==> src/rtl/matmul_seq.sv <==
// matmul_seq: handshaked int8 vector-matrix multiply, out[j] = sum_i x[i]*w[i][j].
// One input row is folded into all P accumulators per cycle, so a result takes
// N cycles in ACC. The finished accumulators are formatted by the mode latched
// at accept: two's-complement wrap, signed saturation, or NNUE clipped ReLU.
module matmul_seq #(
  parameter int unsigned N     = 2,
  parameter int unsigned P     = 3,
  parameter int unsigned OUT_W = 16,
  parameter int unsigned SHIFT = 6
) (
  input  logic                 clk,
  input  logic                 rst,
  input  logic                 in_valid,
  output logic                 in_ready,
  input  logic [0:N*8-1]       x,
  input  logic [0:N*P*8-1]     w,
  input  logic [1:0]           mode,
  output logic                 out_valid,
  input  logic                 out_ready,
  output logic [0:P*OUT_W-1]   out
);

  // Accumulator headroom: N products of at most 2^14 magnitude can never overflow.
  localparam int unsigned AccW = 16 + $clog2(N) + 1;
  localparam int unsigned KW   = (N > 1) ? $clog2(N) : 1;

  localparam logic [1:0] StIdle = 2'd0;
  localparam logic [1:0] StAcc  = 2'd1;
  localparam logic [1:0] StDone = 2'd2;

  localparam logic [1:0] ModeWrap = 2'd0;
  localparam logic [1:0] ModeSat  = 2'd1;
  localparam logic [1:0] ModeRelu = 2'd2;

  localparam logic signed [63:0] SatMax = (64'sd1 <<< (OUT_W - 1)) - 64'sd1;
  localparam logic signed [63:0] SatMin = -(64'sd1 <<< (OUT_W - 1));

  logic [1:0]             state_q, state_d;
  logic signed [7:0]      x_q [N];
  logic signed [7:0]      x_d [N];
  logic signed [7:0]      w_q [N][P];
  logic signed [7:0]      w_d [N][P];
  logic [1:0]             mode_q, mode_d;
  logic [KW-1:0]          k_q, k_d;
  logic signed [AccW-1:0] acc_q [P];
  logic signed [AccW-1:0] acc_d [P];
  logic [0:P*OUT_W-1]     out_q, out_d;

  logic signed [15:0]     prod [P];
  logic signed [AccW-1:0] acc_sum [P];
  logic signed [63:0]     acc_ext [P];
  logic signed [63:0]     acc_shr [P];
  logic [OUT_W-1:0]       fmt [P];

  // Row-k products added to every column accumulator in parallel.
  always_comb begin
    for (int j = 0; j < P; j++) begin
      prod[j]    = x_q[k_q] * w_q[k_q][j];
      acc_sum[j] = acc_q[j] + {{(AccW - 16){prod[j][15]}}, prod[j]};
    end
  end

  // Format the post-update accumulators so the last ACC edge can register them.
  always_comb begin
    for (int j = 0; j < P; j++) begin
      acc_ext[j] = {{(64 - AccW){acc_sum[j][AccW-1]}}, acc_sum[j]};
      acc_shr[j] = acc_ext[j] >>> SHIFT;
      fmt[j]     = acc_ext[j][OUT_W-1:0];
      case (mode_q)
        ModeSat: begin
          if (acc_ext[j] > SatMax) begin
            fmt[j] = SatMax[OUT_W-1:0];
          end else if (acc_ext[j] < SatMin) begin
            fmt[j] = SatMin[OUT_W-1:0];
          end
        end
        ModeRelu: begin
          if (acc_shr[j] < 64'sd0) begin
            fmt[j] = '0;
          end else if (acc_shr[j] > 64'sd127) begin
            fmt[j] = {{(OUT_W - 7){1'b0}}, 7'd127};
          end else begin
            fmt[j] = {{(OUT_W - 7){1'b0}}, acc_shr[j][6:0]};
          end
        end
        // Wrap, and the unused encoding 3 behaves as wrap.
        default: fmt[j] = acc_ext[j][OUT_W-1:0];
      endcase
    end
  end

  // FSM next state: latch operands on accept, accumulate N rows, hold until taken.
  always_comb begin
    state_d = state_q;
    x_d     = x_q;
    w_d     = w_q;
    mode_d  = mode_q;
    k_d     = k_q;
    acc_d   = acc_q;
    out_d   = out_q;
    case (state_q)
      StIdle: begin
        if (in_valid) begin
          for (int i = 0; i < N; i++) begin
            x_d[i] = x[i*8 +: 8];
            for (int j = 0; j < P; j++) begin
              w_d[i][j] = w[(i*P + j)*8 +: 8];
            end
          end
          mode_d = mode;
          k_d    = '0;
          for (int j = 0; j < P; j++) begin
            acc_d[j] = '0;
          end
          state_d = StAcc;
        end
      end
      StAcc: begin
        acc_d = acc_sum;
        if (k_q == KW'(N - 1)) begin
          k_d     = '0;
          state_d = StDone;
          for (int j = 0; j < P; j++) begin
            out_d[j*OUT_W +: OUT_W] = fmt[j];
          end
        end else begin
          k_d = k_q + 1'b1;
        end
      end
      StDone: begin
        // out is deliberately left holding the last result after the handoff.
        if (out_ready) begin
          state_d = StIdle;
        end
      end
      default: state_d = StIdle;
    endcase
  end

  // State registers; rst aborts any operation in flight.
  always_ff @(posedge clk) begin
    if (rst) begin
      state_q <= StIdle;
      mode_q  <= ModeWrap;
      k_q     <= '0;
      out_q   <= '0;
      for (int i = 0; i < N; i++) begin
        x_q[i] <= '0;
        for (int j = 0; j < P; j++) begin
          w_q[i][j] <= '0;
        end
      end
      for (int j = 0; j < P; j++) begin
        acc_q[j] <= '0;
      end
    end else begin
      state_q <= state_d;
      mode_q  <= mode_d;
      k_q     <= k_d;
      out_q   <= out_d;
      x_q     <= x_d;
      w_q     <= w_d;
      acc_q   <= acc_d;
    end
  end

  // Handshake outputs decode directly from the state register.
  always_comb begin
    in_ready  = (state_q == StIdle);
    out_valid = (state_q == StDone);
    out       = out_q;
  end

endmodule
==> config.mk <==
export PLATFORM = asap7
export DESIGN_NAME = matmul_seq
export DESIGN_NICKNAME = d
export VERILOG_FILES = /design/src/rtl/matmul_seq.sv
export SDC_FILE = /design/constraint.sdc
export NUM_CORES = 1
export LEC_CHECK = 0
export ABC_AREA = 1
export BUFFER_PORTS_ARGS = -buffer_cell BUFx2_ASAP7_75t_R
export CORE_ASPECT_RATIO = 0.9
export CORE_MARGIN = 1
export CORE_UTILIZATION = 55
export CORNER = BC
export CTS_CLUSTER_DIAMETER = 50
export DETAILED_ROUTE_END_ITERATION = 10
export PLACE_DENSITY = 0.85
export REMOVE_ABC_BUFFERS = 1
export SYNTH_ARGS = -nofsm -noshare
export SYNTH_HDL_FRONTEND = slang
export SYNTH_SLANG_ARGS = --single-unit
export TNS_END_PERCENT = 100
==> constraint.sdc <==
# times in ps, capacitances in fF
create_clock -name clk -period 1059 [get_ports clk]
set_input_delay 211.8 -clock clk [delete_from_list [all_inputs] [get_ports clk]]
set_output_delay 211.8 -clock clk [all_outputs]
set_load 1 [all_outputs]
==> results.toml, run 1 <==
[status]
status = "finished, final reports clean"

[worst_setup_path]
path_max_fanout = 47
rr_startpoint = "k_q"
critPathKind = "reg2reg"
crit_family = "simple AND/OR/NAND/NOR gates"
cp_num_buf_inv = 5
critPathMaxStageDelay_ps = 106
cp-start-kind = "flip-flop"
critPathArrivalTime_ps = 937
ff2ff_path_depth = 30
reg2reg_to = "out[25]"
crit_required_ps = 1107
regToRegSetupSlack_ps = 170
critPathCaptureType = "flip-flop"
crit_path_end = "out[25]"
crit_cells = 30
crit_path_start = "k_q"
cpMaxStageDelayCell = "DFFHQNx2"

[logic_synthesis]
synthFlopType = "DFFHQNx1"
ys_types = 38
synth-seq-area-share_pct = 17.9
synth.cell_area_um2 = 278
syn-instance-count = 2486
avgSynthCellArea_um2 = 0.112
synth_area_leader_cell = "DFFHQNx1"
ys_ff_latch = 171
synth.top_cells.by_count = "INVx1 (483), NOR2x1 (314), NAND2x1 (204)"
synthMostInstantiatedCell = "INVx1"
yosysWarningCount = 1
synth.top_cell.area_share_pct = 17.9
ys_async_sr_fraction_pct = 0
synth_area_leaders = "DFFHQNx1 (18%), FAx1 (11%), NOR2x1 (9.9%), XOR2x2 (8.2%), INVx1 (7.6%)"

[drt]
drt-m2-wl_mm = 1.98
viasPerCell = 7.29
drtPass1Iterations = 4
routedWlPerCell_um = 2.00
num_vias = 19700
drt-initial-drc-count = 503
ant_nets = 0
m4_length_um = 714
wl_m3_mm = 2.60
remaining_drc_errors = 0
wl_mm = 5.39

[grt]
grt_max_degree = 78
grt_first_pass_wirelength_mm = 8.96
grt_pass1_vias = 18600
overflow = 0
grt_usage_pct = 11.3

[clock_network]
h-tree-depth = 4
postCtsSetupBuffers = 0
cts_hold_buf = 0
clk_pin_slew_worst_paths_ps = 11
cts-root-buf = "BUFx8"
numCtsBuffers = 17
cts_num_sinks = 171
cts_resized = 0
clockBufferDepth = 2
tritoncts = "done"
clock_latency_ps = 73

[final_layout]
drive_above_1_share_pct = 26.5
final_cells = 2701
diodes = 0
nNetsFinal = 2756
area_delta_synth_final_pct = 4.93

[sta]
fin_setup_tns_ps = 0
period_share_pct = 83.9
finalMaxSlewViolations = 0
hold_viol = 0
skew_ps = 17.4
max_slew.worst_pin.slew_ps = 236
final-setup-viol-count = 0
fin_crit_ps = 889
rsz0062_at_grt = "false"
hold_slack_ps = 45.9
fmax_ghz = 1.13
slew-limit-headroom_pct = 26.1

[floorplan]
chipWidth_um = 25.7
die-area_um2 = 600
rows = 78
io_pins = 120
core-area_um2 = 498
start_util_pct = 55.9
die_y_um = 23.3

[pwr]
p_per_area_nw_per_um2 = 5660
p_leak_nw = 201
irDropWorstVdd_uv = 2350

[placed_design]
dp_hpwl_mm = 4.32
dpl.cell_count = 2670
port_buffers = 119
place_congestion = 0.598

[job]
cap_viol_max_count = 0

[min_path]
hold_class = "reg2reg"
where the power goes:
group / switching [mW] / leakage (nW) / internal, mW
sequential: 0.0162 / 28.0 / 0.278
combinational: 0.632 / 166 / 0.413
clock: 0.121 / 7.71 / 0.194
worst min path at each step:
stage,start,endpoint,slack [ps],depth (start not counted)
3_5_place_dp,out[34],out[34],46,2
3_3_place_gp,out[1],out[1],45,2
5_1_grt,out[1],out[1],47,2
2_1_floorplan,out[10],out[10],44,2
6_report,out[27],out[27],46,2
4_1_cts,out[34],out[34],46,2
worst min-delay path: stages, from the launching register on:
cell and delay (ps):
DFFHQNx1 37, AO21x1 15, AOI21x1 6
layout make-up:
type | count | area (µm²)
clock buffers | 21 | 6.74
clock inverters | 10 | 1.50
fillers | 2386 | 206
inverters | 501 | 22.4
multi-input cells | 1715 | 198
flip-flops and latches | 171 | 49.9
well taps | 156 | 4.55
repair buffers | 127 | 9.37
metal layers:
metal	global-route usage (%)	vias up	part of all wire, %
M6	0	2	0
M2	27.5	10800	37
M7	0	-	0.019
M1	-	7475	-
M4	3.01	102	13
M5	2.03	2	1.8
M3	22.5	1283	48
state kept, by name (all words and copies together) (netlist names):
signal and cells:
acc_q 54, k_q 1, mode_q 2, out 48, state_q 2, w_q 48
x_q 16
through the flow:
stage	setup slack [ps]	power, mW	utilization, %	instance area [µm²]
after floorplan	141	1.24	-	270
after global placement	198	1.32	57.0	284
after detailed placement	181	1.34	57.0	284
after CTS	177	1.65	58.6	292
after global routing	127	1.71	58.6	292
final	170	1.65	58.6	292
logic make-up after synthesis:
family / after synthesis / share of synthesized area [%]
AND/OR/NAND/NOR: 856 / 28.9
buffers and inverters: 600 / 11.1
AO/OA/AOI/OAI: 526 / 20.6
flip-flops: 171 / 17.9
XOR/XNOR: 168 / 9.68
adder cells (fa/ha/maj): 165 / 11.8
placed cells by master, fill, tap and decap left out, drive strengths merged:
master	n
OR2	13
AND2	203
AOI22	3
NAND3	38
OAI21	106
AOI21	160
AO221	2
AND3	16
OA21	44
XNOR2	25
FA	153
MAJ	12
AO32	49
CKINVDC	2
OR4	34
INV	509
AOI211	1
NAND2	220
XOR2	143
DFFHQN	171
AO211	1
OA211	34
AOI221	1
NOR2	318
NOR3	14
AO21	125
BUF	148
(Power assumes the default switching activity.)
==> inputs of run 2 (changes only) <==
- PLACE_DENSITY: 0.85 -> 0.88
- clock period: 1059 -> 760 ps (I/O delays scaled with it)
==> results.toml, run 2 (synthesis gave the netlist of run 1 again) <==
[status]
status = "finished, final reports clean"

[clock_network]
clockBufferDepth = 2
cts-root-buf = "BUFx8"
clk_pin_slew_worst_paths_ps = 12
cts_num_sinks = 171
h-tree-depth = 4
numCtsBuffers = 17
clock_latency_ps = 66
tritoncts = "done"

[sta]
hold_viol = 0
fmax_ghz = 1.36
period_share_pct = 96.6
slew-limit-headroom_pct = 19.6
max_slew.worst_pin.slew_ps = 257
fin_setup_tns_ps = 0
final-setup-viol-count = 0
finalMaxSlewViolations = 0
skew_ps = 9.29
fin_crit_ps = 734

[min_path]
min_to = "out[9]"
hold_depth = 2
hold_class = "reg2reg"
hold_start = "out[9]"

[grt]
grt_first_pass_wirelength_mm = 9.10
grt_pass1_vias = 19000
grt_max_degree = 66
overflow = 0
grt_usage_pct = 11.4

[floorplan]
rows = 78
chipWidth_um = 25.7
die_y_um = 23.3
io_pins = 120
core-area_um2 = 498
start_util_pct = 55.9
die-area_um2 = 600

[final_layout]
mostFrequentLayoutCell = "INVx1"
regMostFlops = "acc_q"
largest_reg_flops = 54
diodes = 0
final_cells = 2746
fillers = 2334
nNetsFinal = 2801
mostFrequentLayoutCells = "INVx1 (478), NOR2x1 (312), NAND2x1 (204)"
area_delta_synth_final_pct = 6.47
drive_above_1_share_pct = 28.0
fin_util_pct = 59.5

[worst_setup_path]
rr_startpoint = "k_q"
ff2ff_path_depth = 34
reg2reg_to = "out[37]"
critPathCaptureType = "flip-flop"
path_max_fanout = 19
cp-start-kind = "flip-flop"
cpMaxStageDelayCell = "FAx1"
critPathKind = "reg2reg"
crit_family = "adder cells"
regToRegSetupSlack_ps = 26
crit_required_ps = 810
cp_num_buf_inv = 8
critPathArrivalTime_ps = 784
critPathMaxStageDelay_ps = 54

[placed_design]
dp_hpwl_mm = 4.49
dpl.cell_count = 2695
place_congestion = 0.606
port_buffers = 119

[pwr]
p_per_area_nw_per_um2 = 7820
irDropWorstVdd_uv = 2440
p_leak_nw = 207

[job]
cap_viol_max_count = 0

[drt]
wl_mm = 5.53
ant_nets = 0
num_vias = 19800
remaining_drc_errors = 0
viasPerCell = 7.21
drt-initial-drc-count = 401
routedWlPerCell_um = 2.01
drtPass1Iterations = 4
## run 2: cell types whose count changed in the layout (fill, tap and decap cells not counted), sizes merged
cell	change
INV	-2
BUF	+47
## run 2: layout make-up
| cell class | instances | area, µm² | share of cell area [%] |
|---|---|---|---|
| flip-flops and latches | 171 | 49.9 | 16.8 |
| clock inverters | 8 | 1.30 | 0.438 |
| clock buffers | 23 | 6.40 | 2.16 |
| repair buffers | 172 | 14.0 | 4.74 |
| inverters | 501 | 22.4 | 7.57 |
| well taps | 156 | 4.55 | 1.53 |
| multi-input cells | 1715 | 198 | 66.7 |
## run 2: what timing repair did
action / 4_1_cts / 5_1_grt
pin swaps: 4 / 25
setup buffers: 6 / 14
setup endpoints to repair: 28 / 44
hold buffers: 0 / 0
resized for setup: 0 / 13
endpoints found under the hold margin: 0 / 0
## run 2: metal layers
layer  vias to the layer above  GRT usage, %  share of wire, %  wire, µm
M1                        7570             -                 -         -
M2                       10800          27.2                36      2000
M3                        1295          23.4                50      2740
M4                          79          2.77                12       677
M5                           0          2.26               2.0       110
M6                           0             0                 0         0
M7                           -             0                 0         0
## run 2: how the worst max path moves through the flow
stage	from	end	slack [ps]	cells past startpoint
after floorplan	k_q	out[25]	-158	30
after global placement	k_q	out[45]	6	31
after detailed placement	k_q	out[41]	-8	31
after CTS	k_q	out[24]	12	29
after global routing	k_q	out[21]	-0.3	32
final	k_q	out[37]	26	34
## run 2: metrics by stage
step                      hold WS, ps  setup WS (ps)  cell area (µm²)  power (mW)
after floorplan                  44.0           -158              270        1.73
after global placement           45.6           6.38              286        1.86
after detailed placement         45.3          -8.29              286        1.89
after CTS                        45.9           11.9              295        2.30
after global routing             47.3         -0.288              296        2.40
final                            45.7           25.5              296        2.32
## run 2: power breakdown
group	internal [mW]	leakage, nW	switching [mW]
sequential	0.388	28.0	0.0197
combinational	0.603	172	0.897
clock	0.248	7.08	0.163
total	1.24	207	1.08
## run 2: worst register-to-register path: cells and delay by family, from the launching register on
family	cells	stage delay (ps)
xor gates and xnor gates	1	25
adders and majority gates	6	203
DFF	1	48
and+or+nand+nor	10	177
AOI/OAI and AO/OA	9	138
buffers and inverters	8	132
==> inputs of run 3 (changes only) <==
- CTS_BUF_LIST: default -> BUFx4_ASAP7_75t_R
- RECOVER_POWER: default -> 100
==> results.toml, run 3 (synthesis gave the netlist of run 1 again) <==
[sta]
hold_viol = 0
slew-limit-headroom_pct = 3.59
finalMaxSlewViolations = 0
fin_crit_ps = 737
final-setup-viol-count = 0
period_share_pct = 97.0
hold_slack_ps = 45.6
fmax_ghz = 1.36
skew_ps = 7.69
max_slew.worst_pin.slew_ps = 309

[floorplan]
die-area_um2 = 600
die_y_um = 23.3
io_pins = 120
core-area_um2 = 498
chipWidth_um = 25.7
rows = 78
start_util_pct = 55.9

[worst_setup_path]
ff2ff_path_depth = 32
crit_required_ps = 814
cpMaxStageDelayCell = "FAx1"
rr_startpoint = "k_q"
path_max_fanout = 19
critPathMaxStageDelay_ps = 49
critPathKind = "reg2reg"
crit_family = "adder cells"
regToRegSetupSlack_ps = 23
cp-start-kind = "flip-flop"
critPathArrivalTime_ps = 791
critPathCaptureType = "flip-flop"
reg2reg_to = "out[37]"
cp_num_buf_inv = 8

[final_layout]
nNetsFinal = 2795
area_delta_synth_final_pct = 4.67
drive_above_1_share_pct = 27.8
fin_area_um2 = 291
largest_reg_flops = 54
mostFrequentLayoutCell = "INVx1"
fin_util_pct = 58.5
mostFrequentLayoutCells = "INVx1 (480), NOR2x1 (312), NAND2x1 (203)"
final_cells = 2740
regMostFlops = "acc_q"
diodes = 0

[min_path]
hold_start = "out[9]"
hold_class = "reg2reg"
hold_depth = 2
min_to = "out[9]"

[placed_design]
placed_area_um2 = 286
dpl.cell_count = 2695
dp_hpwl_mm = 4.49
place_congestion = 0.606
port_buffers = 119

[pwr]
p_per_area_nw_per_um2 = 7230
switchingPower_mw = 1.05
total_power_mw = 2.11
sw_frac_of_total_pct = 50.0
p_leak_nw = 201
internal-power_mw = 1.05
p_seq_share_pct = 19.2
pwr-share-clk_pct = 9.8
p_comb_share_pct = 71.0
irDropWorstVdd_uv = 2290

[drt]
drt-initial-drc-count = 443
num_vias = 19700
routedWlPerCell_um = 1.99
ant_nets = 0
drtPass1Iterations = 4
wl_mm = 5.45
remaining_drc_errors = 0
viasPerCell = 7.18

[grt]
grt_usage_pct = 11.4
grt_max_degree = 66
grt_first_pass_wirelength_mm = 9.04
overflow = 0
grt_pass1_vias = 18900

[job]
cap_viol_max_count = 0

[clock_network]
h-tree-depth = 4
cts_hold_buf = 0
cts-root-buf = "BUFx4"
clk_pin_slew_worst_paths_ps = 23
clockBufferDepth = 2
numCtsBuffers = 17
tritoncts = "done"
cts_num_sinks = 171
clock_latency_ps = 66

[status]
status = "finished, final reports clean"
## run 3: cell count changes in the layout (fill, tap and decap cells not counted), moves of 2 or more
| cell | previous run | this run |
|---|---|---|
| BUFx2 | 120 | 123 |
| BUFx3 | 40 | 33 |
| BUFx16f | 16 | 0 |
| INVx2 | 14 | 16 |
| BUFx6f | 12 | 7 |
| BUFx4 | 0 | 18 |
| INVx1 | 478 | 480 |
## run 3: timing repair
action | 4_1_cts | 5_1_grt
endpoints found under the setup margin | 27 | 44
setup buffers | 6 | 8
gates resized for setup | 0 | 11
pin swaps | 3 | 16
cloned | 0 | 0
## run 3: layer usage
metal / part of all wire, % / GRT usage, % / wire length, µm
M7: 0 / 0 / 0
M6: 0 / 0 / 0
M5: 2.1 / 2.45 / 113
M4: 13 / 2.76 / 706
M3: 49 / 23.2 / 2680
M2: 36 / 26.8 / 1950
## run 3: area by class of cell
cell class	instances	area, µm²
Tap cell	156	4.55
Clock buffer	18	1.84
Clock inverter	13	1.62
Multi-Input combinational cell	1715	198
Fill cell	2398	207
Sequential cell	171	49.9
Timing Repair Buffer	166	13.2
Inverter	501	22.4
## run 3: power groups by stage
stage	clock, mW	sequential [mW]	combinational, mW
after floorplan	0	0.419	1.32
after global placement	0	0.417	1.44
after detailed placement	0	0.418	1.47
after CTS	0.208	0.403	1.48
after global routing	0.219	0.405	1.56
final	0.207	0.403	1.49
## run 3: worst max-delay path by stage
stage	start	to	cells after the start	slack, ps
after floorplan	k_q	out[25]	30	-158
after global placement	k_q	out[45]	31	6
after detailed placement	k_q	out[41]	31	-8
after CTS	k_q	out[24]	32	15
after global routing	k_q	out[7]	31	-0.3
final	k_q	out[37]	32	23
## run 3: worst register-to-register path: cells and delay by family, from the launching register on
kind | cells | stage delay [ps]
buf+inv | 8 | 140
simple gates | 6 | 100
flops | 1 | 48
fa+ha+maj | 6 | 218
xor+xnor | 4 | 117
compound gates | 8 | 105
## run 3: metrics by stage
stage,TNS (ps),setup WS [ps]
finish,0,22.5
global route,-0.349,-0.349
CTS,0,14.6
detailed placement,-84.2,-8.29
global placement,0,6.38
floorplan,-7168,-158
